`src/rtl/square_channel_ctrl.sv`:
```
`default_nettype none
// ============================================================================
// Module   : square_channel_ctrl
// Brief    : Square-voice sequencer: duty step strobe, duty select register,
//            length counter and volume envelope driven by a 512 Hz frame strobe.
// Revision : 1.0 - initial release
// ============================================================================
module square_channel_ctrl #(
    parameter int PRESCALE = 4
) (
    input  logic        clk,
    input  logic        rst_n,
    input  logic        trigger,
    input  logic [10:0] freq,
    input  logic [1:0]  duty_in,
    input  logic [5:0]  length_load,
    input  logic        length_en,
    input  logic [3:0]  env_init,
    input  logic        env_dir,
    input  logic [2:0]  env_period,
    input  logic        frame_tick,
    output logic        duty_step,
    output logic [1:0]  duty_cycle,
    output logic [3:0]  volume,
    output logic        active
);

    localparam int          c_PW        = (PRESCALE > 1) ? $clog2(PRESCALE) : 1;
    localparam logic [10:0] c_TIMER_TOP = 11'h7FF;
    localparam logic [6:0]  c_LEN_FULL  = 7'd64;

    logic        r_active;
    logic [3:0]  r_volume;
    logic [1:0]  r_duty_cycle;
    logic        r_duty_step;
    logic [10:0] r_timer;
    logic [6:0]  r_length;
    logic [2:0]  r_env_timer;
    logic [2:0]  r_frame_step;

    logic        w_ps_wrap;
    logic        w_dac_on;
    logic        w_timer_wrap;
    logic        w_len_clk;
    logic        w_env_clk;
    logic        w_len_dec;
    logic        w_len_expire;
    logic        w_env_active;
    logic        w_env_reload;
    logic [3:0]  w_vol_next;

    // With a prescale of one every clock is a timer tick, so no counter is kept.
    generate
        if (PRESCALE > 1) begin : g_ps_multi
            localparam logic [c_PW-1:0] c_PS_LAST = c_PW'(PRESCALE - 1);
            logic [c_PW-1:0] r_prescale;

            always_ff @(posedge clk or negedge rst_n) begin
                if (!rst_n) begin
                    r_prescale <= '0;
                end else if (trigger) begin
                    r_prescale <= '0;
                end else if (r_active) begin
                    r_prescale <= (r_prescale == c_PS_LAST) ? '0 : r_prescale + 1'b1;
                end
            end

            assign w_ps_wrap = (r_prescale == c_PS_LAST);
        end else begin : g_ps_single
            assign w_ps_wrap = 1'b1;
        end
    endgenerate

    assign w_dac_on     = (env_init != 4'd0) || env_dir;
    assign w_timer_wrap = r_active && w_ps_wrap && (r_timer == c_TIMER_TOP);

    // Frame actions key off the step value before this tick advances it.
    assign w_len_clk    = frame_tick && !r_frame_step[0];
    assign w_env_clk    = frame_tick && (r_frame_step == 3'd7);
    assign w_len_dec    = w_len_clk && length_en && (r_length != 7'd0);
    assign w_len_expire = w_len_dec && (r_length == 7'd1);
    assign w_env_active = w_env_clk && (env_period != 3'd0);
    assign w_env_reload = w_env_active && (r_env_timer <= 3'd1);

    always_comb begin
        w_vol_next = r_volume;
        if (env_dir) begin
            if (r_volume != 4'd15) begin
                w_vol_next = r_volume + 4'd1;
            end
        end else begin
            if (r_volume != 4'd0) begin
                w_vol_next = r_volume - 4'd1;
            end
        end
    end

    always_ff @(posedge clk or negedge rst_n) begin
        if (!rst_n) begin
            r_active     <= 1'b0;
            r_volume     <= 4'd0;
            r_duty_cycle <= 2'd0;
            r_duty_step  <= 1'b0;
            r_timer      <= 11'd0;
            r_length     <= 7'd0;
            r_env_timer  <= 3'd0;
            r_frame_step <= 3'd0;
        end else begin
            r_duty_cycle <= duty_in;

            if (frame_tick) begin
                r_frame_step <= r_frame_step + 3'd1;
            end

            if (trigger) begin
                // A trigger overrides any coincident length or envelope clock.
                r_active    <= w_dac_on;
                r_timer     <= freq;
                r_volume    <= env_init;
                r_env_timer <= env_period;
                r_length    <= c_LEN_FULL - {1'b0, length_load};
                r_duty_step <= 1'b0;
            end else begin
                // Suppress the strobe when the channel shuts off on this edge.
                r_duty_step <= w_timer_wrap && !w_len_expire;

                if (r_active && w_ps_wrap) begin
                    r_timer <= (r_timer == c_TIMER_TOP) ? freq : r_timer + 11'd1;
                end

                if (w_len_dec) begin
                    r_length <= r_length - 7'd1;
                    if (w_len_expire) begin
                        r_active <= 1'b0;
                    end
                end

                if (w_env_active) begin
                    if (w_env_reload) begin
                        r_env_timer <= env_period;
                        r_volume    <= w_vol_next;
                    end else begin
                        r_env_timer <= r_env_timer - 3'd1;
                    end
                end
            end
        end
    end

    assign duty_step  = r_duty_step;
    assign duty_cycle = r_duty_cycle;
    assign volume     = r_volume;
    assign active     = r_active;

endmodule
`default_nettype wire

```
`config.mk`:
```
export PLATFORM = ihp-sg13g2
export DESIGN_NAME = square_channel_ctrl
export DESIGN_NICKNAME = d
export VERILOG_FILES = /design/src/rtl/square_channel_ctrl.sv
export SDC_FILE = /design/constraint.sdc
export NUM_CORES = 1
export LEC_CHECK = 0
export ABC_AREA = 1
export BUFFER_PORTS_ARGS = -buffer_cell sg13g2_buf_2
export CAP_MARGIN = 20
export CORE_ASPECT_RATIO = 0.6
export CORE_MARGIN = 35
export CORE_UTILIZATION = 55
export CTS_BUF_LIST = sg13g2_buf_16
export CTS_CLUSTER_DIAMETER = 30
export DETAILED_ROUTE_END_ITERATION = 8
export PLACE_DENSITY_LB_ADDON = 0.1
export SYNTH_ARGS = -nofsm -noshare
export SYNTH_HDL_FRONTEND = slang
export SYNTH_SLANG_ARGS = --single-unit
```
`constraint.sdc`:
```
create_clock -name clk -period 1.5 [get_ports clk]
set_clock_uncertainty 0.2 [all_clocks]
set_input_delay 0.3 -clock clk [delete_from_list [all_inputs] [get_ports clk]]
set_output_delay 0.3 -clock clk [all_outputs]
set_load 0.01 [all_outputs]
```
Word-level counts from Yosys, hierarchy flattened. Cells that the tools add are included.

$add $sub $neg: 8. $lt $le $gt $ge: 1. Equality and inequality tests: 6. Multiplexer cells: 21. Reduce and logical (&&, ||, !) cells: 26.

Operators by type and width (number): $mux W11 (3); $mux W4 (6); $mux W7 (2); $reduce_bool A2 Y1 (6); $add A11 B1 Y11 const B (1); $eq A11 B11 Y1 const B (1); $logic_and A1 B1 Y1 (10); $mux W3 (3); $reduce_bool A4 Y1 (2); $eq A7 B1 Y1 const B (1); $reduce_bool A7 Y1 (1); $sub A7 B1 Y7 const B (1); $sub A7 B6 Y7 const A (1); $mux W2 (3); $reduce_bool A3 Y1 (2); $add A4 B1 Y4 const B (1); $mux W1 (4); $ne A4 B4 Y1 const B (1); $reduce_and A4 Y1 (1); $sub A4 B1 Y4 const B (1); $add A3 B1 Y3 const B (1); $eq A3 B3 Y1 const B (1); $le A3 B1 Y1 const B (1); $ne A3 B2 Y1 const B (1); 6 further kinds (7).

Flip-flop bits (word level): 34. Output and inout bits: 8. Word-level logic and storage cells: 71.

Depth between registers and ports, before layout. Gate-level depths: netlist of run 1.

Depth in word-level cells: 8. Gate-level depth with buffers: 9. Depth with buffers taken out: 8.

Worst setup path after synthesis of run 1. OpenSTA, ideal clock, no wires.

Path kind: input port to flip-flop. From: input frame_tick. To: register r_volume[3] (netlist: volume[3]). Library setup time: 0.127 ns. Arrival: 1.045 ns. Data required time: 1.173 ns. Path slack: 0.128 ns. Cell stages on the path: 8. Buffers on the path: 0. Cells stage by stage: nand3_1 -> nor3_1 -> nand3b_1 -> nand2_1 -> nand2_1 -> a21oi_1 -> o21ai_1 -> o21ai_1.

Word-level cells in the longest chain between the ends: 5. Elaborated cells on any way between the ends: 6.

RTL lines: start: declaration (line 21) `input logic frame_tick,`; $logic_and A1 B1 Y1 (*) (line 79) `assign w_env_clk = frame_tick && (r_frame_step == 3'd7);`; $logic_and A1 B1 Y1 (*) (line 82) `assign w_env_active = w_env_clk && (env_period != 3'd0);`; $logic_and A1 B1 Y1 (line 83) `assign w_env_reload = w_env_active && (r_env_timer <= 3'd1);`; $reduce_bool A2 Y1 (no source line); $reduce_and A4 Y1 (no source line) (*); end signal: assignment (line 119) `r_volume <= env_init;`; end signal: assignment (line 141) `r_volume <= w_vol_next;`; end: declaration (line 33) `logic [3:0] r_volume;`.

Every way passes the cells marked *; elsewhere a longest branch is shown, timed or not. A chain may end at the register's enable or synchronous reset.

Worst setup path after layout of run 1.
From: register r_timer[1]. To: register r_timer[1].

Word-level cells in the longest chain between the ends: 4. Elaborated cells on any way between the ends: 5.

RTL lines: start: declaration (line 36) `logic [10:0] r_timer;`; start signal: assignment (line 118) `r_timer <= freq;`; start signal: assignment (line 128) `r_timer <= (r_timer == c_TIMER_TOP) ? freq : r_timer + 11'd1;`; $add A11 B1 Y11 or $eq A11 B11 Y1 (tied branches) (line 128); $mux W11 (*) (line 128); $mux W11 (*) (line 127) `if (r_active && w_ps_wrap) begin`; $mux W11 (*) (line 115) `if (trigger) begin`.

Every way passes the cells marked *; elsewhere a longest branch is shown, timed or not. The select of a mux whose other input is x is not followed.

==> results.json, run 1 <==
{
  "status": "complete, no violations",
  "grt.busiest_layer": "Metal2",
  "tightest_slew_ps": 224,
  "yosys_warnings": 1,
  "path_clk_slew_ps": 20,
  "drive_gt1_frac": 0.260,
  "grt_use_total": 0.0484,
  "endpoint": "r_timer[1]",
  "via_per_inst": 5.86,
  "reg2reg_depth": 10,
  "yosys.area.top_type": "dfrbpq_1",
  "use_metal4": 0,
  "path_class": "flip-flop to flip-flop",
  "reg2reg_slack_ps": 30,
  "antenna_cells": 0,
  "ctsHtreeMaxLevel": 3,
  "nets": 370,
  "grt_overflow": 0,
  "critical-path-max-stage-delay_ps": 200,
  "numCtsBuffers": 9,
  "preCtsSetupSlack_ps": -8.15,
  "io_pins": 40,
  "setup_ws_ps": 26.8,
  "grt_pass1_vias": 2009,
  "fin_crit_sh": 0.982,
  "ctsLongestPathBuffers": 2,
  "core.rowCount": 15,
  "finalSetupViolCount": 0,
  "crit_path_frequent_cell": "nand2_2",
  "dieArea_um2": 23300,
  "ys_types": 26,
  "seq_area_frac_synth": 0.457,
  "slowest_stage": "dfrbpq_2",
  "worst_hold_path_type": "primary input to flip-flop",
  "ys_ff_latch": 34,
  "path_delay_family": "simple AND/OR/NAND/NOR gates",
  "drc": 0,
  "wl_per_cell_um": 25.0,
  "cts_tree": "built",
  "synth_area_um2": 3640,
  "maxCapViolations": 0,
  "dpl.hpwl_um": 6410,
  "end_kind": "flip-flop",
  "synthesis.instances": 259,
  "instances_no_fill": 342,
  "cp-start-kind": "flip-flop",
  "grt_max_degree": 9,
  "well_tap_count": 0,
  "firstDrtPassIters": 4,
  "drt-total-wl_um": 8560,
  "cp.arrival_ps": 1310,
  "fin_crit_ps": 1470,
  "ys_top_cells_by_area": "dfrbpq_1 46%, nor2_1 9.0%, a21oi_1 5.0%, nand2_1 4.8%, inv_1 4.5%",
  "syn_to_final_growth_pct": 29.8,
  "cp.buffers_inverters": 2,
  "final-hold-violation-count": 0,
  "synth_top_area_frac": 0.457,
  "antenna_found_initial": 0,
  "grtUsagemetal2": 0.113,
  "die_h_um": 133,
  "path_depth": 10,
  "place.gp.congestion": 0.499,
  "initial_utilization": 0.614,
  "syn_nets": 291,
  "vdd_drop_max_mv": 15.8,
  "maxSlewViolCount": 0,
  "die_x_um": 175,
  "root_buffer": "buf_16",
  "p_leak_nw": 112,
  "syn_area_per_cell_um2": 14.1,
  "hold_slack_ps": 29.4,
  "crit_start": "r_timer[1]",
  "required_ps": 1340,
  "num_vias": 2003,
  "cts_hold_buf": 0,
  "total_power_mw": 3.30,
  "slew_headroom": 0.911,
  "dp.cells": 321,
  "clock-sinks": 34,
  "rr_endpoint": "r_timer[1]",
  "coreArea_um2": 5930,
  "powerDensity_nw_per_um2": 698,
  "max_freq_mhz": 679,
  "worstSkewPairLatency_ps": 160,
  "use_metal3": 0.0832,
  "worstPathCellList": "nand2_2, nor3_2, nand4_1, buf_2, nor3_2, nand3_1, nand2_2, buf_8, nand2_2, a21oi_2",
  "drt-initial-drc-count": 123,
  "drtAntennaViolNets": 0,
  "drv_fanout": 0,
  "grt_pass1_wl_um": 13000,
  "timing.rr.start": "r_timer[1]",
  "cp_max_fo": 7,
  "numPortBuffers": 39,
  "tns_ps": 0,
  "rsz0062_at_grt": "yes",
  "hold_path_startpoint": "duty_in[1]"
}
[flip-flops by register name, indices dropped and copies added (netlist names)]
| signal | count |
|---|---|
| g_ps_multi.r_prescale | 2 |
| r_timer | 11 |
| r_frame_step | 3 |
| active | 1 |
| duty_cycle | 2 |
| r_env_timer | 3 |
| duty_step | 1 |
| r_length | 7 |
| volume | 4 |
[per-layer routing]
layer	wire, µm	vias up
Metal1	-	1041
Metal2	4270	897
Metal3	3970	65
Metal5	0	-
Metal4	315	0
[power breakdown]
group          internal, mW  switching [mW]
combinational         0.231           0.302
sequential             1.46           0.102
clock                 0.882           0.323
total                  2.57           0.727
[how the worst min path moves through the flow]
| stage | end | cells after the start |
|---|---|---|
| finish | duty_cycle[1] | 1 |
| global route | duty_cycle[1] | 1 |
| CTS | duty_cycle[1] | 1 |
| detailed placement | r_frame_step[2] | 1 |
| global placement | r_frame_step[2] | 1 |
| floorplan | r_frame_step[2] | 1 |
[metrics by stage]
step,instance area (µm²),utilization
after global routing,4730,0.797
after floorplan,3640,-
final,4730,0.797
after CTS,4640,0.783
after detailed placement,4190,0.706
after global placement,4190,0.706
[cell usage after synthesis, drive strengths merged]
cell type	count
nor4	4
nor2	47
nor2b	6
xnor2	5
inv	30
nor3	16
a21oi	29
nand3b	2
nand4	2
nand2b	7
nand3	7
o21ai	18
nand2	35
a21o	2
buf	6
a22oi	3
and2	2
and3	1
xor2	2
a221oi	1
dfrbpq	34
[kinds of logic after synthesis]
logic type,after synthesis,synth area share
xor gates and xnor gates,7,0.0279
DFF,34,0.457
and+or+nand+nor,129,0.303
AOI/OAI and AO/OA,53,0.150
buffers and inverters,36,0.0613
[cell type report]
type                            instances  area [µm²]
Timing Repair Buffer                   74         662
Sequential cell                        34        1670
Multi-Input combinational cell        189        1790
Fill cell                             249        1200
Clock inverter                          6        32.7
Clock buffer                            9         408
Inverter                               30         163
[layout by cell type (no fill, tap or decap), drive strengths merged]
master | synthesis | final
a21o | 2 | 2
a21oi | 29 | 29
a221oi | 1 | 1
a22oi | 3 | 3
and2 | 2 | 2
and3 | 1 | 1
buf | 6 | 83
dfrbpq | 34 | 34
inv | 30 | 36
nand2 | 35 | 35
nand2b | 7 | 7
nand3 | 7 | 7
nand3b | 2 | 2
nand4 | 2 | 2
nor2 | 47 | 47
nor2b | 6 | 6
nor3 | 16 | 16
nor4 | 4 | 4
o21ai | 18 | 18
xnor2 | 5 | 5
xor2 | 2 | 2
[what timing repair did]
action                                  in CTS  in global routing
endpoints found under the setup margin       3                 21
cloned                                       0                  0
resized for setup                            1                  9
setup buffers                                1                  5
pin swaps                                    0                  6
Note: power is estimated with default switching activity, not from simulation.
==> run 2, diff against run 1 <==
- ABC_AREA: 1 -> default
- CORE_ASPECT_RATIO: 0.6 -> default
- CTS_CLUSTER_DIAMETER: 30 -> default
==> run 2 against run 1 <==
Cell count down 25%. Fmax increased by 7.8%. Count of clock-buffer cells in the layout is the same. Cell area decreased by 12%. Synthesized cell count shrank 24%. First-iteration DRC count decreased by 20%. Die area down 6.4%. Combinational power down 49%. Core utilization is 4.7 points lower.
==> results.json, run 2 <==
{
  "fin_crit_sh": 0.911,
  "wl_metal3_um": 2860,
  "drive_gt1_frac": 0.205,
  "post-route-cell-area_um2": 4160,
  "antenna_found_initial": 0,
  "worstSkewPairLatency_ps": 160,
  "status": "complete, no violations",
  "cp.buffers_inverters": 0,
  "syn_to_final_growth_pct": 25.6,
  "path_clk_slew_ps": 20,
  "use_metal3": 0.0643,
  "clock-sinks": 34,
  "use_metal4": 0,
  "nFillCells": 233,
  "path_depth": 5,
  "ys_top_cells_by_area": "dfrbpq_1 50%, o21ai_1 7.9%, xnor2_1 6.1%, nand2_1 4.8%, xor2_1 4.8%",
  "grt_overflow": 0,
  "die_h_um": 148,
  "drv_fanout": 0,
  "dp.cells": 243,
  "slew_headroom": 0.873,
  "finalSetupViolCount": 0,
  "coreArea_um2": 5550,
  "tns_ps": 0,
  "max_flop_register": "r_timer",
  "maxSlewViolCount": 0,
  "metal2_length_um": 3570,
  "p_leak_nw": 119,
  "powerDensity_nw_per_um2": 706,
  "min_path_cells": 1,
  "dieArea_um2": 21800,
  "antenna_cells": 0,
  "fin_crit_ps": 1370,
  "initial_utilization": 0.597,
  "reg2reg_slack_ps": 130,
  "required_ps": 1330,
  "grt_pass1_wl_um": 9730,
  "synth_top_area_frac": 0.502,
  "via_per_inst": 5.91,
  "tightest_slew_ps": 319,
  "drc": 0,
  "numCtsBuffers": 9,
  "grt_use_total": 0.0405,
  "critical-path-max-stage-delay_ps": 260,
  "cts-resized-gates": 0,
  "synthFlopType": "dfrbpq_1",
  "num_vias": 1525,
  "ys_types": 30,
  "grt.busiest_layer": "Metal2",
  "dpl_cell_area_um2": 3720,
  "place.gp.congestion": 0.517,
  "synth_common_cells": "34 x dfrbpq_1, 29 x o21ai_1, 22 x nand2_1, 14 x xnor2_1, 13 x nor2_1",
  "yosys_warnings": 1,
  "io_pins": 40,
  "synth_area_um2": 3310,
  "drt-total-wl_um": 6520,
  "ctsHtreeMaxLevel": 3,
  "end_kind": "flip-flop",
  "grtUsagemetal2": 0.102,
  "seq_area_frac_synth": 0.502,
  "die_x_um": 148,
  "cp.arrival_ps": 1200,
  "final-hold-violation-count": 0,
  "cts_hold_buf": 0,
  "path_delay_family": "simple AND/OR/NAND/NOR gates",
  "cts_setup_buffers": 0,
  "reg2reg_depth": 5,
  "cp-start-kind": "flip-flop",
  "root_buffer": "buf_16",
  "core.rowCount": 19,
  "worstPathCellList": "nand3_1, nor3_2, a21o_1, nand2_1, o21ai_1",
  "vdd_drop_max_mv": 4.92,
  "wl_metal4_um": 88,
  "grt_pass1_vias": 1489,
  "nets": 286,
  "total_power_mw": 2.94,
  "dpl.hpwl_um": 5170,
  "final_util": 0.750,
  "worst_hold_path_type": "primary input to flip-flop",
  "drt-initial-drc-count": 98,
  "ctsLongestPathBuffers": 2,
  "well_tap_count": 0,
  "instances_no_fill": 258,
  "synthesis.instances": 196,
  "yosysMostFrequentCell": "dfrbpq_1",
  "ys_ff_latch": 34,
  "mostFrequentLayoutCell": "buf_2",
  "grt_max_degree": 9,
  "largest_reg_flops": 11,
  "cp_max_fo": 8,
  "final_cell_mix": "39 x buf_2, 34 x dfrbpq_1, 29 x o21ai_1",
  "rsz0062_at_grt": "no",
  "cts_tree": "built",
  "max_freq_mhz": 732,
  "maxCapViolations": 0,
  "syn_area_per_cell_um2": 16.9,
  "syn_nets": 228,
  "wl_per_cell_um": 25.3,
  "path_class": "flip-flop to flip-flop",
  "slowest_stage": "a21o_1",
  "yosys.area.top_type": "dfrbpq_1",
  "firstDrtPassIters": 4,
  "numPortBuffers": 39,
  "drtAntennaViolNets": 0
}
run 2: changes by cell type after synthesis, sizes merged, moves of 9 or more:
cell	previous run	this run
a21oi	29	8
nor3	16	4
nor2	47	13
xnor2	5	14
o21ai	18	29
inv	30	6
xor2	2	11
nand2	35	22
run 2: per-stage QoR:
stage / hold slack (ps) / setup WS (ps)
2_1_floorplan: 58.9 / 180
6_report: 28.7 / 134
4_1_cts: 20.1 / 130
3_3_place_gp: 71.1 / 87.5
5_1_grt: 13.2 / 42.2
3_5_place_dp: 75.2 / 18.9
run 2: layer usage:
| metal | up-vias | part of all wire |
|---|---|---|
| Metal5 | - | 0 |
| Metal4 | 0 | 0.014 |
| Metal3 | 24 | 0.44 |
| Metal2 | 671 | 0.55 |
| Metal1 | 830 | - |
run 2: worst paths after layout:
check                                  end                      from
hold reg to reg            r_frame_step[2]           r_frame_step[2]
hold / removal               duty_cycle[0]                duty_in[0]
setup reg to reg                r_timer[2]  g_ps_multi.r_prescale[0]
setup / recovery                r_timer[2]  g_ps_multi.r_prescale[0]
min in group asynchronous       r_timer[1]                     rst_n
max in group asynchronous      r_timer[10]                     rst_n
run 2: final cells by class:
class                      instances  area (µm²)  share of cell area
sequential                        34        1670               0.400
multi-input combinational        149        1560               0.375
timing repair buffer              54         463               0.111
clock buffer                       9         408              0.0980
clock inverter                     6        32.7             0.00784
inverter                           6        32.7             0.00784
run 2: cell families after synthesis:
kind of cell           after synthesis  share of synthesized area
flip-flops                          34                      0.502
buffers and inverters               13                     0.0263
multiplexers                         3                     0.0164
XOR/XNOR                            25                      0.109
AO/OA/AOI/OAI                       43                      0.123
AND/OR/NAND/NOR                     78                      0.222
run 2: power by group:
| group | total, mW | switching, mW | internal [mW] |
|---|---|---|---|
| logic | 0.271 | 0.130 | 0.141 |
| registers | 1.46 | 0.0788 | 1.38 |
| clock network | 1.21 | 0.326 | 0.881 |
| total | 2.94 | 0.535 | 2.40 |
==> run 3, diff against run 2 <==
--- a/config.mk
+++ b/config.mk
@@ -16,2 +16,3 @@
 export SYNTH_HDL_FRONTEND = slang
 export SYNTH_SLANG_ARGS = --single-unit
+export TNS_END_PERCENT = 20
==> constraint.sdc (replaced) <==
create_clock -name clk -period 1.5 [get_ports clk]
set_clock_uncertainty 0.2 [all_clocks]
set_input_delay 0.3 -clock clk [delete_from_list [all_inputs] [get_ports clk]]
set_output_delay 0.3 -clock clk [all_outputs]
set_load 0.1 [all_outputs]
==> run 3 against run 2 <==
Critical path depth did not move. Fmax fell by 0.16%. Die area did not move. Combinational power rose by 20%. Sequential share of layout area fell by 0.27 points. Sequential power barely moved. Worst setup slack got worse by 2.1 ps. First-iteration DRC count fell by 33%. Clock power barely moved. Global-route usage rose by 0.14 points. Critical endpoint is now r_timer[8]. Largest power group unchanged.
==> results.json, run 3 (same netlist as run 2, synthesis figures left out) <==
{
  "status": "complete, no violations",
  "powerDensity_nw_per_um2": 715,
  "root_buffer": "buf_16",
  "coreArea_um2": 5550,
  "p_leak_nw": 116,
  "path_class": "flip-flop to flip-flop",
  "largest_reg_flops": 11,
  "path_delay_family": "simple AND/OR/NAND/NOR gates",
  "grt_pass1_vias": 1593,
  "cts_setup_buffers": 0,
  "final_cell_mix": "39 x buf_2, 33 x dfrbpq_1, 29 x o21ai_1",
  "well_tap_count": 0,
  "drv_fanout": 0,
  "critical-path-max-stage-delay_ps": 260,
  "maxSlewViolCount": 0,
  "ctsHtreeMaxLevel": 3,
  "cp.buffers_inverters": 0,
  "grt_pass1_wl_um": 10300,
  "dieArea_um2": 21800,
  "fin_crit_sh": 0.912,
  "clock-sinks": 34,
  "reg2reg_depth": 5,
  "finalSetupViolCount": 0,
  "core.rowCount": 19,
  "drt-total-wl_um": 6540,
  "worstPathCellList": "nand3_1, nor3_2, a21o_1, nand2_1, o21ai_1",
  "drc": 0,
  "worst_hold_path_type": "primary input to flip-flop",
  "dpl.hpwl_um": 5080,
  "preCtsSetupSlack_ps": 38.9,
  "numCtsBuffers": 9,
  "cts_hold_buf": 0,
  "grt_use_total": 0.0419,
  "ctsLongestPathBuffers": 2,
  "worstSkewPairLatency_ps": 160,
  "wl_per_cell_um": 25.2,
  "max_freq_mhz": 731,
  "antenna_cells": 0,
  "maxCapViolations": 0,
  "tightest_slew_ps": 317,
  "grt_overflow": 0,
  "fin_crit_ps": 1370,
  "slowest_stage": "a21o_1",
  "setup_ws_ps": 132,
  "die_h_um": 148,
  "end_kind": "flip-flop",
  "vdd_drop_max_mv": 4.06,
  "tns_ps": 0,
  "grt_max_degree": 9,
  "via_per_inst": 5.99,
  "place.gp.congestion": 0.515,
  "rsz0062_at_grt": "no",
  "antenna_found_initial": 0,
  "slew_headroom": 0.873,
  "syn_to_final_growth_pct": 26.6,
  "numPortBuffers": 39,
  "path_clk_slew_ps": 20,
  "nets": 288,
  "firstDrtPassIters": 4,
  "final-hold-violation-count": 0,
  "initial_utilization": 0.597,
  "cp-start-kind": "flip-flop",
  "min_path_cells": 1,
  "io_pins": 40,
  "die_x_um": 148,
  "drive_gt1_frac": 0.212,
  "cts_tree": "built",
  "cp_max_fo": 8,
  "mostFrequentLayoutCell": "buf_2",
  "path_depth": 5,
  "num_vias": 1557,
  "drtAntennaViolNets": 0,
  "required_ps": 1320,
  "max_flop_register": "r_timer",
  "drt-initial-drc-count": 66,
  "cts-resized-gates": 0,
  "cp.arrival_ps": 1190
}
[run 3: cell count changes in the layout (fill, tap and decap cells not counted)]
cell	delta
buf_1	+1
buf_8	+1
dfrbpq_1	-1
dfrbpq_2	+1
[run 3: layer usage]
metal / track usage / vias to the layer above / wire length [µm]
Metal5: 0 / - / 18
Metal4: 0.000811 / 3 / 201
Metal3: 0.0692 / 41 / 2830
Metal2: 0.101 / 679 / 3490
Metal1: - / 834 / -
[run 3: through the flow]
step                      hold slack, ps  power (mW)  area, µm²   util  std cells
final                               27.0        3.00       4200  0.756        260
after detailed placement            71.0        1.79       3760  0.677        245
after CTS                           11.8        3.02       4200  0.756        260
after floorplan                     58.9        1.68       3320      -        196
after global placement              72.1        1.78       3760  0.677        245
after global routing                8.61        3.10       4200  0.756        260
[run 3: where the power goes]
group	switching (mW)	internal, mW
logic	0.181	0.144
clock network	0.328	0.881
registers	0.0818	1.38
total	0.591	2.41
[run 3: area by class of cell]
type,count,area [µm²]
flip-flops and latches,34,1670
multi-input cells,149,1560
fillers,240,1350
repair buffers,56,494
clock buffers,9,408
clock inverters,6,32.7
inverters,6,32.7
[run 3: path summary, 6_finish.rpt]
kind,end,start,slack [ps]
hold / removal,duty_cycle[1],duty_in[1],30
max in group asynchronous,r_length[3],rst_n,610
min in group asynchronous,r_length[6],rst_n,180
setup reg to reg,r_timer[8],active,130
setup / recovery,r_timer[8],active,130
hold reg to reg,r_frame_step[2],r_frame_step[2],80
[run 3: worst reg2reg max path, stage delays in order (launching register included)]
cell and delay (ps):
dfrbpq_2 210, nand3_1 200, nor3_2 220, a21o_1 260
nand2_1 90, o21ai_1 50
